[src/rtl/uart_pkg.sv]
// uart_pkg: constants shared by the baud-programmable UART transmitter and
// the matching receiver. Holds the parity-mode encodings, FSM state
// encodings, the baud-word width and a parity helper.
package uart_pkg;

   localparam int BAUD_W = 16;

   typedef enum logic [1:0] {
      PAR_NONE = 2'd0,
      PAR_ODD  = 2'd1,
      PAR_EVEN = 2'd2
   } parity_e;

   typedef enum logic [2:0] {
      ST_IDLE,
      ST_START,
      ST_DATA,
      ST_PARITY,
      ST_STOP
   } tx_state_e;

   // Parity over the low nbits of data only; odd mode inverts the XOR so the
   // total count of ones (data + parity) is odd.
   function automatic logic calc_parity(input logic [7:0] data, input int nbits,
                                        input int mode);
      logic x;
      x = 1'b0;
      for (int i = 0; i < 8; i++)
         if (i < nbits) x = x ^ data[i];
      return (mode == int'(PAR_ODD)) ? ~x : x;
   endfunction

endpackage

[src/rtl/uart_tx_baud_if.sv]
// uart_tx_baud_if: byte stream handshake into the transmitter.
//   tx_data  : byte to send (low DATA_BITS used)
//   tx_valid : source has a byte
//   tx_ready : transmitter accepts a byte this cycle
interface uart_tx_baud_if;
   logic [7:0] tx_data;
   logic       tx_valid;
   logic       tx_ready;

   modport master (output tx_data, output tx_valid, input  tx_ready);
   modport slave  (input  tx_data, input  tx_valid, output tx_ready);
endinterface

[src/rtl/uart_baud_tick.sv]
// uart_baud_tick: bit-period down-counter.
//   clk, rst    : clock, async active-low reset
//   divisor_i   : bit period minus one
//   run_i       : count while high
//   restart_i   : reload from divisor_i (start of a frame)
//   bit_end_o   : strobe on the last cycle of each bit period
module uart_baud_tick
   import uart_pkg::*;
(
   input  logic              clk,
   input  logic              rst,
   input  logic [BAUD_W-1:0] divisor_i,
   input  logic              run_i,
   input  logic              restart_i,
   output logic              bit_end_o
);

   logic [BAUD_W-1:0] cnt_q, cnt_d;

   assign bit_end_o = run_i && !restart_i && (cnt_q == '0);

   always_comb begin
      cnt_d = cnt_q;
      if (restart_i)
         cnt_d = divisor_i;
      else if (run_i)
         cnt_d = (cnt_q == '0) ? divisor_i : cnt_q - 1'b1;
   end

   always_ff @(posedge clk or negedge rst) begin
      if (!rst) cnt_q <= '1;
      else      cnt_q <= cnt_d;
   end

endmodule

[src/rtl/uart_tx_baud.sv]
// uart_tx_baud: UART transmitter with a run-time programmable bit period.
//   clk, rst   : clock, async active-low reset
//   latch_baud : strobe, capture baud_word (bit period minus one)
//   baud_word  : new divisor
//   baud_set   : a divisor has been applied since reset
//   tx         : byte stream handshake (slave side)
//   txd        : serial line, idles high
//   busy       : frame in progress
module uart_tx_baud
   import uart_pkg::*;
#(
   parameter int DATA_BITS = 8,
   parameter int PARITY    = 0,
   parameter int STOP_BITS = 1
) (
   input  logic              clk,
   input  logic              rst,
   input  logic              latch_baud,
   input  logic [BAUD_W-1:0] baud_word,
   output logic              baud_set,
   uart_tx_baud_if.slave     tx,
   output logic              txd,
   output logic              busy
);

   localparam logic [2:0] LAST_DATA = 3'(DATA_BITS - 1);
   localparam logic [2:0] LAST_STOP = 3'(STOP_BITS - 1);

   tx_state_e         state_q, state_d;
   logic [BAUD_W-1:0] div_q, div_d, pend_val_q, pend_val_d;
   logic              pend_q, pend_d, baud_set_q, baud_set_d;
   logic              ready_q, ready_d, txd_q, txd_d, par_q, par_d;
   logic [7:0]        shift_q, shift_d;
   logic [2:0]        bit_cnt_q, bit_cnt_d;
   logic              accept, bit_end;

   assign accept      = tx.tx_valid && ready_q;
   assign tx.tx_ready = ready_q;
   assign txd         = txd_q;
   assign busy        = (state_q != ST_IDLE);
   assign baud_set    = baud_set_q;

   // div_d feeds the counter so a latch on the accept edge sets the new rate
   // for that very frame; during a frame div_d equals div_q.
   uart_baud_tick u_tick (
      .clk       (clk),
      .rst       (rst),
      .divisor_i (div_d),
      .run_i     (state_q != ST_IDLE),
      .restart_i (accept),
      .bit_end_o (bit_end)
   );

   always_comb begin
      state_d    = state_q;
      div_d      = div_q;
      pend_d     = pend_q;
      pend_val_d = pend_val_q;
      baud_set_d = baud_set_q;
      shift_d    = shift_q;
      par_d      = par_q;
      txd_d      = txd_q;
      bit_cnt_d  = bit_cnt_q;

      // Divisor only changes in IDLE; latches during a frame are parked
      // (last one wins) and applied on the first idle cycle.
      if (state_q == ST_IDLE) begin
         if (latch_baud) begin
            div_d      = baud_word;
            baud_set_d = 1'b1;
            pend_d     = 1'b0;
         end else if (pend_q) begin
            div_d  = pend_val_q;
            pend_d = 1'b0;
         end
      end else if (latch_baud) begin
         pend_val_d = baud_word;
         pend_d     = 1'b1;
      end

      case (state_q)
         ST_IDLE: if (accept) begin
            state_d = ST_START;
            shift_d = tx.tx_data;
            par_d   = calc_parity(tx.tx_data, DATA_BITS, PARITY);
            txd_d   = 1'b0;
         end
         ST_START: if (bit_end) begin
            state_d   = ST_DATA;
            txd_d     = shift_q[0];
            shift_d   = {1'b0, shift_q[7:1]};
            bit_cnt_d = '0;
         end
         ST_DATA: if (bit_end) begin
            if (bit_cnt_q == LAST_DATA) begin
               bit_cnt_d = '0;
               if (PARITY != int'(PAR_NONE)) begin
                  state_d = ST_PARITY;
                  txd_d   = par_q;
               end else begin
                  state_d = ST_STOP;
                  txd_d   = 1'b1;
               end
            end else begin
               txd_d     = shift_q[0];
               shift_d   = {1'b0, shift_q[7:1]};
               bit_cnt_d = bit_cnt_q + 1'b1;
            end
         end
         ST_PARITY: if (bit_end) begin
            state_d = ST_STOP;
            txd_d   = 1'b1;
         end
         ST_STOP: if (bit_end) begin
            if (bit_cnt_q == LAST_STOP) state_d = ST_IDLE;
            else                        bit_cnt_d = bit_cnt_q + 1'b1;
         end
         default: state_d = ST_IDLE;
      endcase

      ready_d = (state_d == ST_IDLE) && baud_set_d && !pend_d;
   end

   always_ff @(posedge clk or negedge rst) begin
      if (!rst) begin
         state_q    <= ST_IDLE;
         div_q      <= '1;
         pend_q     <= 1'b0;
         pend_val_q <= '0;
         baud_set_q <= 1'b0;
         ready_q    <= 1'b0;
         txd_q      <= 1'b1;
         par_q      <= 1'b0;
         shift_q    <= '0;
         bit_cnt_q  <= '0;
      end else begin
         state_q    <= state_d;
         div_q      <= div_d;
         pend_q     <= pend_d;
         pend_val_q <= pend_val_d;
         baud_set_q <= baud_set_d;
         ready_q    <= ready_d;
         txd_q      <= txd_d;
         par_q      <= par_d;
         shift_q    <= shift_d;
         bit_cnt_q  <= bit_cnt_d;
      end
   end

endmodule
[src/flat_wrapper.sv]
// flat-port wrapper written by rule: the top's interface ports become plain ports
module uart_tx_baud_flat import uart_pkg::*;
#(
   parameter int DATA_BITS = 8,
   parameter int PARITY    = 0,
   parameter int STOP_BITS = 1
)
  (clk, rst, latch_baud, baud_word, baud_set, txd, busy, tx_tx_data, tx_tx_valid, tx_tx_ready);
  uart_tx_baud_if tx_i ();
  input  logic clk;
  input  logic rst;
  input  logic latch_baud;
  input  logic [BAUD_W-1:0] baud_word;
  output logic baud_set;
  output logic txd;
  output logic busy;
  input wire logic [$bits(tx_i.tx_data)-1:0] tx_tx_data;
  input wire logic [$bits(tx_i.tx_valid)-1:0] tx_tx_valid;
  output wire logic [$bits(tx_i.tx_ready)-1:0] tx_tx_ready;
  assign tx_i.tx_data = tx_tx_data;
  assign tx_i.tx_valid = tx_tx_valid;
  assign tx_tx_ready = tx_i.tx_ready;
  uart_tx_baud #(.DATA_BITS(DATA_BITS), .PARITY(PARITY), .STOP_BITS(STOP_BITS)) u_core (.clk(clk), .rst(rst), .latch_baud(latch_baud), .baud_word(baud_word), .baud_set(baud_set), .tx(tx_i), .txd(txd), .busy(busy));
endmodule
[config.mk]
export PLATFORM = ihp-sg13g2
export DESIGN_NAME = uart_tx_baud_flat
export DESIGN_NICKNAME = d
export VERILOG_FILES = /design/src/rtl/uart_pkg.sv /design/src/rtl/uart_tx_baud_if.sv /design/src/rtl/uart_baud_tick.sv /design/src/rtl/uart_tx_baud.sv /design/src/flat_wrapper.sv
export SDC_FILE = /design/constraint.sdc
export NUM_CORES = 1
export LEC_CHECK = 0
export ABC_AREA = 1
export BUFFER_PORTS_ARGS = -buffer_cell sg13g2_buf_4
export CAP_MARGIN = 0
export CORE_ASPECT_RATIO = 1.2
export CORE_MARGIN = 20
export CORE_UTILIZATION = 63
export DETAILED_ROUTE_END_ITERATION = 8
export HOLD_SLACK_MARGIN = 0.03
export PLACE_DENSITY = 0.91
export REMOVE_ABC_BUFFERS = 1
export SYNTH_ARGS = -nofsm -noshare
export SYNTH_HDL_FRONTEND = slang
export SYNTH_SLANG_ARGS = --single-unit
[constraint.sdc]
create_clock -name clk -period 3.6 [get_ports clk]
set_input_delay 0.18 -clock clk [delete_from_list [all_inputs] [get_ports clk]]
set_output_delay 0.18 -clock clk [all_outputs]
set_load 0.005 [all_outputs]
# Word-level counts from Yosys, hierarchy flattened
# Cells that the tools add are included.
[word_totals] latch_bits=0 romBits=0 regBits=66 n_memories=0 out_inout_bits=4 ram_bits=0 input_bits=28
[op_classes] reduce_logical=20 eq_ne=12 n_bitwise=1 n_mul=0 addsub=2 shift=0 order_cmp=0 div=0 mux=35
[op_table] cell="2-to-1 mux 16 bit" count=6
[op_table] cell="2-to-1 mux 3 bit" count=12
[op_table] cell="2-to-1 mux 8 bit" count=4
[op_table] cell="one-hot mux 8 bit (3 select lines)" count=1
[op_table] cell="logical NOT 16 bit" count=1
[op_table] cell="subtractor 16 x 1 -> 16 bit (second input constant)" count=1
[op_table] cell="one-hot mux 3 bit (5 select lines)" count=1
[op_table] cell="AND reduction 5 bit" count=3
[op_table] cell="logical NOT 3 bit" count=3
[op_table] cell="2-to-1 mux 1 bit" count=9
[op_table] cell="one-hot mux 3 bit (3 select lines)" count=1
[op_table] cell="nonzero test 3 bit" count=3
[op_table] cell="inequality test 2 x 1 -> 1 bit (second input constant)" count=4
[op_table] cell="equality test 3 x 2 -> 1 bit (second input constant)" count=2
[op_table] cell="equality test 3 bit (second input constant)" count=2
[op_table] cell="inequality test 2 bit (second input constant)" count=3
[op_table] cell="logical AND 1 bit" count=5
[op_table] cell="one-hot mux 1 bit (4 select lines)" count=1
[op_table] cell="nonzero test 4 bit" count=1
[op_table] cell="adder 3 x 1 -> 3 bit (second input constant)" count=1
[op_table] cell="equality test 3 x 1 -> 1 bit (second input constant)" count=1
[op_table] cell="logical NOT 1 bit" count=2
[op_table] cell="AND reduction 2 bit" count=1
[op_table] cell="nonzero test 2 bit" count=1
[op_table] cell="inverter 1 bit" count=1

# Longest topological paths before layout
# Gate-level depths: netlist of the first run.
[depth] depth_word=9 ltp_mapped=13 mapped_depth_nobuf=12

# Cells and area by module
# From an unflattened synthesis of the first run, not the netlist that was laid out.
[hier_totals] cells_unflattened=472 hier_area_um2=6617.1
[by_module_without_submodules] mod="uart_tx_baud" instances=1 cells_each=325 area_each_um2=4657.6
[by_module_without_submodules] mod="uart_baud_tick" instances=1 cells_each=147 area_each_um2=1959.6

# Worst setup path before layout of the first run
# No wires, ideal clock.
[synth_path] path_type="register to register" start="reg u_core.u_tick.cnt_q[0]" end="reg u_core.shift_q[0]" path_stages_with_launch=14 path_buffers=2 t_arrival_ns=1.653 t_required_ns=3.481 setup_slack_ns=1.828 path_cell_list="dfrbpq_1 > nand2_2 > nor3_2 > nand4_1 > nor3_2 > nand4_1 > nor3_2 > nand3_1 > buf_4 > a21oi_2 > nand3_1 > buf_4 > nand2_1 > nand2_1"
[synth_via] elab_chain_len=4
[synth_lines] element="start, declared" line_no="uart_baud_tick.sv:18" rtl="logic [BAUD_W-1:0] cnt_q, cnt_d;"
[synth_lines] element="start signal, assigned" line_no="uart_baud_tick.sv:32" rtl="else cnt_q <= cnt_d;"
[synth_lines] element="logical NOT 16 bit *" line_no="uart_baud_tick.sv:20" rtl="assign bit_end_o = run_i && !restart_i && (cnt_q == '0);"
[synth_lines] element="logical AND 1 bit *" line_no="uart_baud_tick.sv:20"
[synth_lines] element="inequality test 2 x 1 -> 1 bit (no line)"
[synth_lines] element="AND reduction 5 bit (no line) *"
[synth_lines] element="end signal, assigned" line_no="uart_tx_baud.sv:145" rtl="shift_q <= shift_d;"
[synth_lines] element="end, declared" line_no="uart_tx_baud.sv:33" rtl="logic [7:0] shift_q, shift_d;"
# Every way passes the cells marked *; elsewhere a longest branch is shown, timed or not.
# A chain may end at the register's enable or synchronous reset.

# Final worst setup path of the first run
# Same ends and word-level chain as after synthesis.

==> results by group, run 1 <==
Outcome
  – Outcome: complete, but fails checks
  – Failing checks: max-fanout violations

Worst setup path
  – WP buf/inv: 0
  – Startpoint types: flop
  – Slowest-stage cell, CP: nand3_1
  – Crit end category: flop
  – CP max stage delay: 0.32 ns
  – Crit path arrival time: 2.56 ns
  – Setup CP Type: flop to flop
  – Critical path's top delay family: simple AND/OR/NAND/NOR gates
  – CP Cell Sequence: nand2_2 -> nor3_2 -> nand4_1 -> nor3_2 -> nand4_1 -> nor3_2 -> nand3_1 -> nand3_1 -> nand3_1 -> nand2_1 -> nand2_1
  – Crit path max fanout: 8
  – WP data required: 3.82 ns

Cells and area
  – Fin cells: 483
  – FF+latch area: 3233 µm²
  – Fillers: 351
  – Most frequent cells in the layout: nand2_1 (96), inv_1 (69), dfrbpq_1 (66)
  – Most common cell after layout, fill and taps aside: nand2_1
  – Final-stage net count: 499
  – Area Overhead vs Synth: 17.94%
  – Multi-input gate area: 2361 µm²
  – Antenna fix cells: 0
  – Share of cells above drive strength 1: 11.39%

Power
  – Sequential power share: 58.3%
  – Max IR drop VDD: 4.170 mV
  – Power per standard cell area: 339.1 nW/µm²
  – Leakage power: 176.6 nW
  – Combinational share of power: 18.6%
  – Total Power: 2.411 mW
  – Clock share of power: 23.1%
  – Switching Share: 22.87%
  – Int Pwr: 1.860 mW
  – Sw power: 0.5513 mW

Global routing
  – Antenna violations before repair: 0
  – Total GRT Usage: 8.142%
  – First-pass GRT wire length: 17440 µm
  – GR peak layer: Metal2
  – Vias in the first global route: 2858
  – Global routing usage on Metal4: 0.6262%
  – GRT Metal3 Usage: 11.38%
  – Metal2 capacity usage during global routing: 21.65%
  – Total grt overflow: 0
  – Largest net degree at the start of global routing: 17

Synth
  – Seq cells post-synth: 66
  – Mapped Area: 6029 µm²
  – Sequential fraction of the synthesis area: 53.63%
  – Post-Syn Area per Cell: 15.00 µm²
  – Synth unique cells: 24
  – Syn. warnings: 1
  – Post-synthesis instance total: 402

Timing
  – Fmax: 426.9 MHz
  – Minimum clock period: 2.342 ns
  – Slew Viols, Final: 0
  – Pins over their fanout limit: 1
  – RSZ-0062 raised after global routing: no
  – TNS Setup: 0 ns
  – Max-Slew Margin vs Limit: 87.96%
  – Final period utilization: 65.07%
  – Final Hold Viols: 0
  – Final setup viols: 0
  – Clk_skew: 0.002763 ns
  – Worst Tran Pin Value: 0.3019 ns

Floorplanning
  – Chip Height: 147.2 µm
  – Die Wd: 129.3 µm
  – Num ports: 32
  – Starting Density: 66.53%
  – Die Area: 19030 µm²
  – Row cnt: 27
  – Well tap count: 0
  – Core area: 9063 µm²

Hold path
  – Hold Crit Class: input pin to flop

Detailed routing
  – WL Metal2: 5883 µm
  – Post-DRT Antenna Nets: 0
  – Drt via density: 6.164
  – Total number of vias: 2977
  – Drc violations: 0
  – Starting DRT DRC Count: 244
  – WL/cell: 22.06 µm
  – Metal4 WL: 638 µm
  – Routed wl Metal3: 4133 µm
  – First drt pass iteration count: 4
  – WL final: 10660 µm

CTS
  – CTS sink cnt: 66
  – Total CTS buffers: 17
  – Clk pin slew, worst setup/hold paths: 0.03 ns
  – Worst skew pair latency: 0.33 ns
  – Post-CTS sizing: 0
  – CTS H-tree lvls: 4
  – Post-CTS setup buffer count: 0
  – Clock root cell: buf_4
  – Longest Clk Path Bufs: 2
  – TritonCTS clock tree: built

Run
  – Max cap viols: 0

Placed design
  – Placed insts: 447
  – HPWL after DPL: 7927 µm
  – Port-buffer cells: 31
  – RD Place Congestion: 0.5035
-- final timing paths --
check	depth (start not counted)	start	end	slack (ns)
max in group asynchronous	6	rst	u_core.state_q[2]	2.20
worst max-delay path	11	u_core.u_tick.cnt_q[0]	u_core.shift_q[0]	1.26
worst min-delay path	3	baud_word[9]	u_core.pend_val_q[9]	0.05
worst max register to register	11	u_core.u_tick.cnt_q[0]	u_core.shift_q[0]	1.26
worst min register to register	2	u_core.shift_q[1]	u_core.shift_q[1]	0.29
min in group asynchronous	2	rst	u_core.shift_q[4]	0.41
-- worst reg2reg max path: stages, from the launching register on --
cell      delay [ns]
dfrbpq_1        0.22
nand2_2         0.08
nor3_2          0.14
nand4_1         0.21
nor3_2          0.16
nand4_1         0.28
nor3_2          0.20
nand3_1         0.32
nand3_1         0.17
nand3_1         0.29
nand2_1         0.10
nand2_1         0.06
-- cells in the mapped netlist --
cell	count	area [µm²]
and2_1	1	9.072
a21oi_2	1	14.52
nor3_2	3	48.99
buf_1	10	72.58
nand2_1	96	696.7
nand2_2	2	21.77
nor2_1	39	283.0
a221oi_1	9	130.6
xnor2_1	2	29.03
a22oi_1	7	75.94
buf_4	2	29.03
mux2_1	8	145.2
o21ai_1	41	372.0
inv_2	1	7.258
nor3_1	2	18.14
buf_2	3	27.22
nand4_1	12	130.6
nand3b_1	1	12.70
dfrbpq_1	66	3233
nand3_1	20	181.4
inv_1	55	299.4
nor2b_1	3	27.22
nand2b_1	10	90.72
a21oi_1	8	72.58
-- kinds of logic after synthesis --
group,count (synthesis),synth area share (%)
AND/OR/NAND/NOR,189,25.22
buffers and inverters,71,7.223
AO/OA/AOI/OAI,66,11.04
flip-flops,66,53.63
multiplexers,8,2.408
XOR/XNOR,2,0.4815
-- cell type report --
| class | instances | share of cell area [%] |
|---|---|---|
| repair buffers | 65 | 10.44 |
| clock inverters | 14 | 1.072 |
| clock buffers | 17 | 5.512 |
| multi-input cells | 265 | 33.20 |
| flip-flops and latches | 66 | 45.47 |
| inverters | 56 | 4.312 |
-- state kept, by name, summed over array words and instances, names as in the netlist --
| signal | cells |
|---|---|
| u_core.baud_set | 1 |
| u_core.bit_cnt_q | 3 |
| u_core.div_q | 16 |
| u_core.pend_q | 1 |
| u_core.pend_val_q | 16 |
| u_core.shift_q | 8 |
| u_core.state_q | 3 |
| u_core.tx.tx_ready | 1 |
| u_core.txd | 1 |
| u_core.u_tick.cnt_q | 16 |
-- layer usage --
| layer | up-vias | part of all wire, % |
|---|---|---|
| Metal2 | 1343 | 55 |
| Metal4 | 0 | 6.0 |
| Metal5 | - | 0 |
| Metal3 | 115 | 39 |
| Metal1 | 1519 | - |
-- power groups by stage --
| stage | Combinational (mW) | Sequential (mW) | Clock (mW) |
|---|---|---|---|
| 6_report | 0.448 | 1.41 | 0.557 |
| 5_1_grt | 0.500 | 1.42 | 0.601 |
| 4_1_cts | 0.443 | 1.41 | 0.562 |
| 3_5_place_dp | 0.435 | 1.41 | 0 |
| 3_3_place_gp | 0.414 | 1.40 | 0 |
| 2_1_floorplan | 0.305 | 1.38 | 0 |
-- what timing repair did --
| item | CTS | global route |
|---|---|---|
| endpoints found under the hold margin | 3 | 4 |
| endpoints found under the setup margin | 0 | 0 |
| hold buffers | 3 | 2 |
-- metrics by stage --
stage                     setup WS (ns)  hold WS [ns]  area (µm²)  util (%)
after global routing             0.9906       0.03415        7111     78.46
after detailed placement          1.332        0.2823        6561     72.39
after floorplan                   1.595        0.2657        5900         -
after global placement            1.473        0.2771        6561     72.39
final                             1.258       0.04562        7111     78.46
after CTS                         1.308       0.03101        7078     78.10
Power figures use the tool's default switching activity.
==> inputs of run 2 (changes only) <==
Settings changed: CORE_UTILIZATION 63 to 59, PLACE_DENSITY 0.91 to 0.86.
Clock period 3.6 ns to 2.3 ns, I/O delays scaled along.
==> results by group, run 2 (synthesized netlist as in run 1, its figures left out) <==
Outcome
  – Outcome: complete, but fails checks
  – Failing checks: max-fanout violations

Worst setup path
  – Slowest-stage cell, CP: nand4_1
  – WP buf/inv: 1
  – Startpoint types: flop
  – CP max stage delay: 0.22 ns
  – Worst reg2reg path depth: 11
  – CP Cell Sequence: nand2_2 -> nor3_2 -> nand4_1 -> nor3_2 -> nand4_1 -> nor3_2 -> nand3_1 -> nand3_1 -> buf_1 -> nand4_1 -> nand2_1
  – Crit path max fanout: 8
  – Setup slack, reg-to-reg: 0.25 ns
  – Crit path arrival time: 2.26 ns
  – Worst flop-to-flop path startpoint: u_core.u_tick.cnt_q[1]
  – Setup CP Type: flop to flop
  – RR Endpoint: u_core.shift_q[0]
  – WP data required: 2.50 ns
  – Crit end category: flop
  – Critical path's top delay family: simple AND/OR/NAND/NOR gates

Placed design
  – Port-buffer cells: 31
  – Placed insts: 449
  – HPWL after DPL: 8082 µm
  – RD Place Congestion: 0.4973

Floorplanning
  – Row cnt: 28
  – Die Area: 19940 µm²
  – Starting Density: 62.14%
  – Core area: 9703 µm²
  – Chip Height: 150.7 µm
  – Die Wd: 132.3 µm
  – Well tap count: 0
  – Num ports: 32

Detailed routing
  – WL final: 10820 µm
  – First drt pass iteration count: 4
  – Starting DRT DRC Count: 202
  – Total number of vias: 2973
  – Post-DRT Antenna Nets: 0
  – Drc violations: 0
  – Drt via density: 5.911
  – WL/cell: 21.51 µm

CTS
  – Total CTS buffers: 17
  – CTS H-tree lvls: 4
  – CTS sink cnt: 66
  – Clock root cell: buf_4
  – Longest Clk Path Bufs: 2
  – Worst skew pair latency: 0.33 ns
  – Clk pin slew, worst setup/hold paths: 0.03 ns
  – TritonCTS clock tree: built

Cells and area
  – Final-stage net count: 519
  – Most frequent cells in the layout: nand2_1 (96), inv_1 (69), dfrbpq_1 (66)
  – Area Overhead vs Synth: 22.54%
  – Antenna fix cells: 0
  – Fin cells: 503
  – Share of cells above drive strength 1: 11.73%
  – Most common cell after layout, fill and taps aside: nand2_1
  – Largest registers: u_core.div_q: 16 flops, u_core.pend_val_q: 16 flops, u_core.u_tick.cnt_q: 16 flops

Timing
  – Pins over their fanout limit: 1
  – Final Hold Viols: 0
  – Clk_skew: 0.003491 ns
  – Max-Slew Margin vs Limit: 85.69%
  – RSZ-0062 raised after global routing: no
  – Final period utilization: 89.32%
  – Final setup viols: 0
  – TNS Setup: 0 ns
  – Slew Viols, Final: 0
  – Fmax: 486.8 MHz
  – Worst Tran Pin Value: 0.3589 ns
  – Minimum clock period: 2.054 ns

Global routing
  – First-pass GRT wire length: 17940 µm
  – Total grt overflow: 0
  – Vias in the first global route: 2903
  – Antenna violations before repair: 0
  – Total GRT Usage: 8.056%
  – Largest net degree at the start of global routing: 17

Power
  – Max IR drop VDD: 3.119 mV
  – Leakage power: 201.2 nW
  – Power per standard cell area: 512.5 nW/µm²

Hold path
  – Worst hold endpoint: u_core.pend_val_q[13]
  – Worst Hold Depth: 3
  – Hold Crit Class: input pin to flop
  – Worst Hold Launch: latch_baud

Run
  – Max cap viols: 0
-- run 2: cell types whose count changed in the layout (fill, tap and decap cells not counted), sizes merged --
cell | before | now
buf | 77 | 84
dlygate4sd3 | 5 | 18
-- run 2: final cells by class --
| type | instances | area, µm² |
|---|---|---|
| Sequential cell | 66 | 3233 |
| Multi-Input combinational cell | 265 | 2364 |
| Fill cell | 404 | 2315 |
| Timing Repair Buffer | 85 | 1016 |
| Clock buffer | 17 | 391.9 |
| Inverter | 56 | 306.6 |
| Clock inverter | 14 | 76.20 |
-- run 2: worst max-delay path by stage --
stage,slack (ns),cells past startpoint,endpoint,start
after floorplan,0.29,11,u_core.shift_q[0],u_core.u_tick.cnt_q[0]
after global placement,0.36,12,u_core.u_tick.cnt_q[3],u_core.u_tick.cnt_q[0]
after detailed placement,0.21,12,u_core.u_tick.cnt_q[0],u_core.u_tick.cnt_q[1]
after CTS,0.21,11,u_core.shift_q[0],u_core.u_tick.cnt_q[1]
after global routing,0.06,13,u_core.u_tick.cnt_q[0],u_core.u_tick.cnt_q[0]
final,0.25,11,u_core.shift_q[0],u_core.u_tick.cnt_q[1]
-- run 2: what timing repair did --
item	4_1_cts	5_1_grt
hold buffers	18	0
endpoints found under the hold margin	20	0
setup buffers	0	5
setup endpoints to repair	0	8
resized for setup	0	1
-- run 2: per-stage QoR --
| stage | worst slack, ns | util (%) | instance area (µm²) | hold WS (ns) | total power [mW] |
|---|---|---|---|---|---|
| after global placement | 0.3598 | 67.78 | 6577 | 0.2780 | 2.841 |
| after global routing | 0.06218 | 76.14 | 7388 | 0.03800 | 3.965 |
| after floorplan | 0.2945 | - | 5900 | 0.2120 | 2.645 |
| after CTS | 0.2059 | 75.64 | 7339 | 0.04625 | 3.785 |
| final | 0.2457 | 76.14 | 7388 | 0.06611 | 3.787 |
| after detailed placement | 0.2086 | 67.78 | 6577 | 0.2835 | 2.887 |
-- run 2: report_power, final --
part / switching [mW] / total (mW) / internal [mW]
clock: 0.328 / 0.870 / 0.541
combinational: 0.403 / 0.724 / 0.321
sequential: 0.128 / 2.19 / 2.06
-- run 2: worst reg2reg max path, delay by kind of cell (launching register included) --
family	cells	stage delay, ns
AND/OR/NAND/NOR	10	1.52
flip-flops	1	0.21
buffers and inverters	1	0.19
-- run 2: routing by layer --
layer | routed length [µm] | up-vias | share of wire [%] | global-route usage (%)
Metal1 | - | 1558 | - | -
Metal2 | 6126 | 1321 | 57 | 23.19
Metal3 | 4131 | 94 | 38 | 10.85
Metal4 | 562 | 0 | 5.2 | 0
Metal5 | 0 | - | 0 | 0
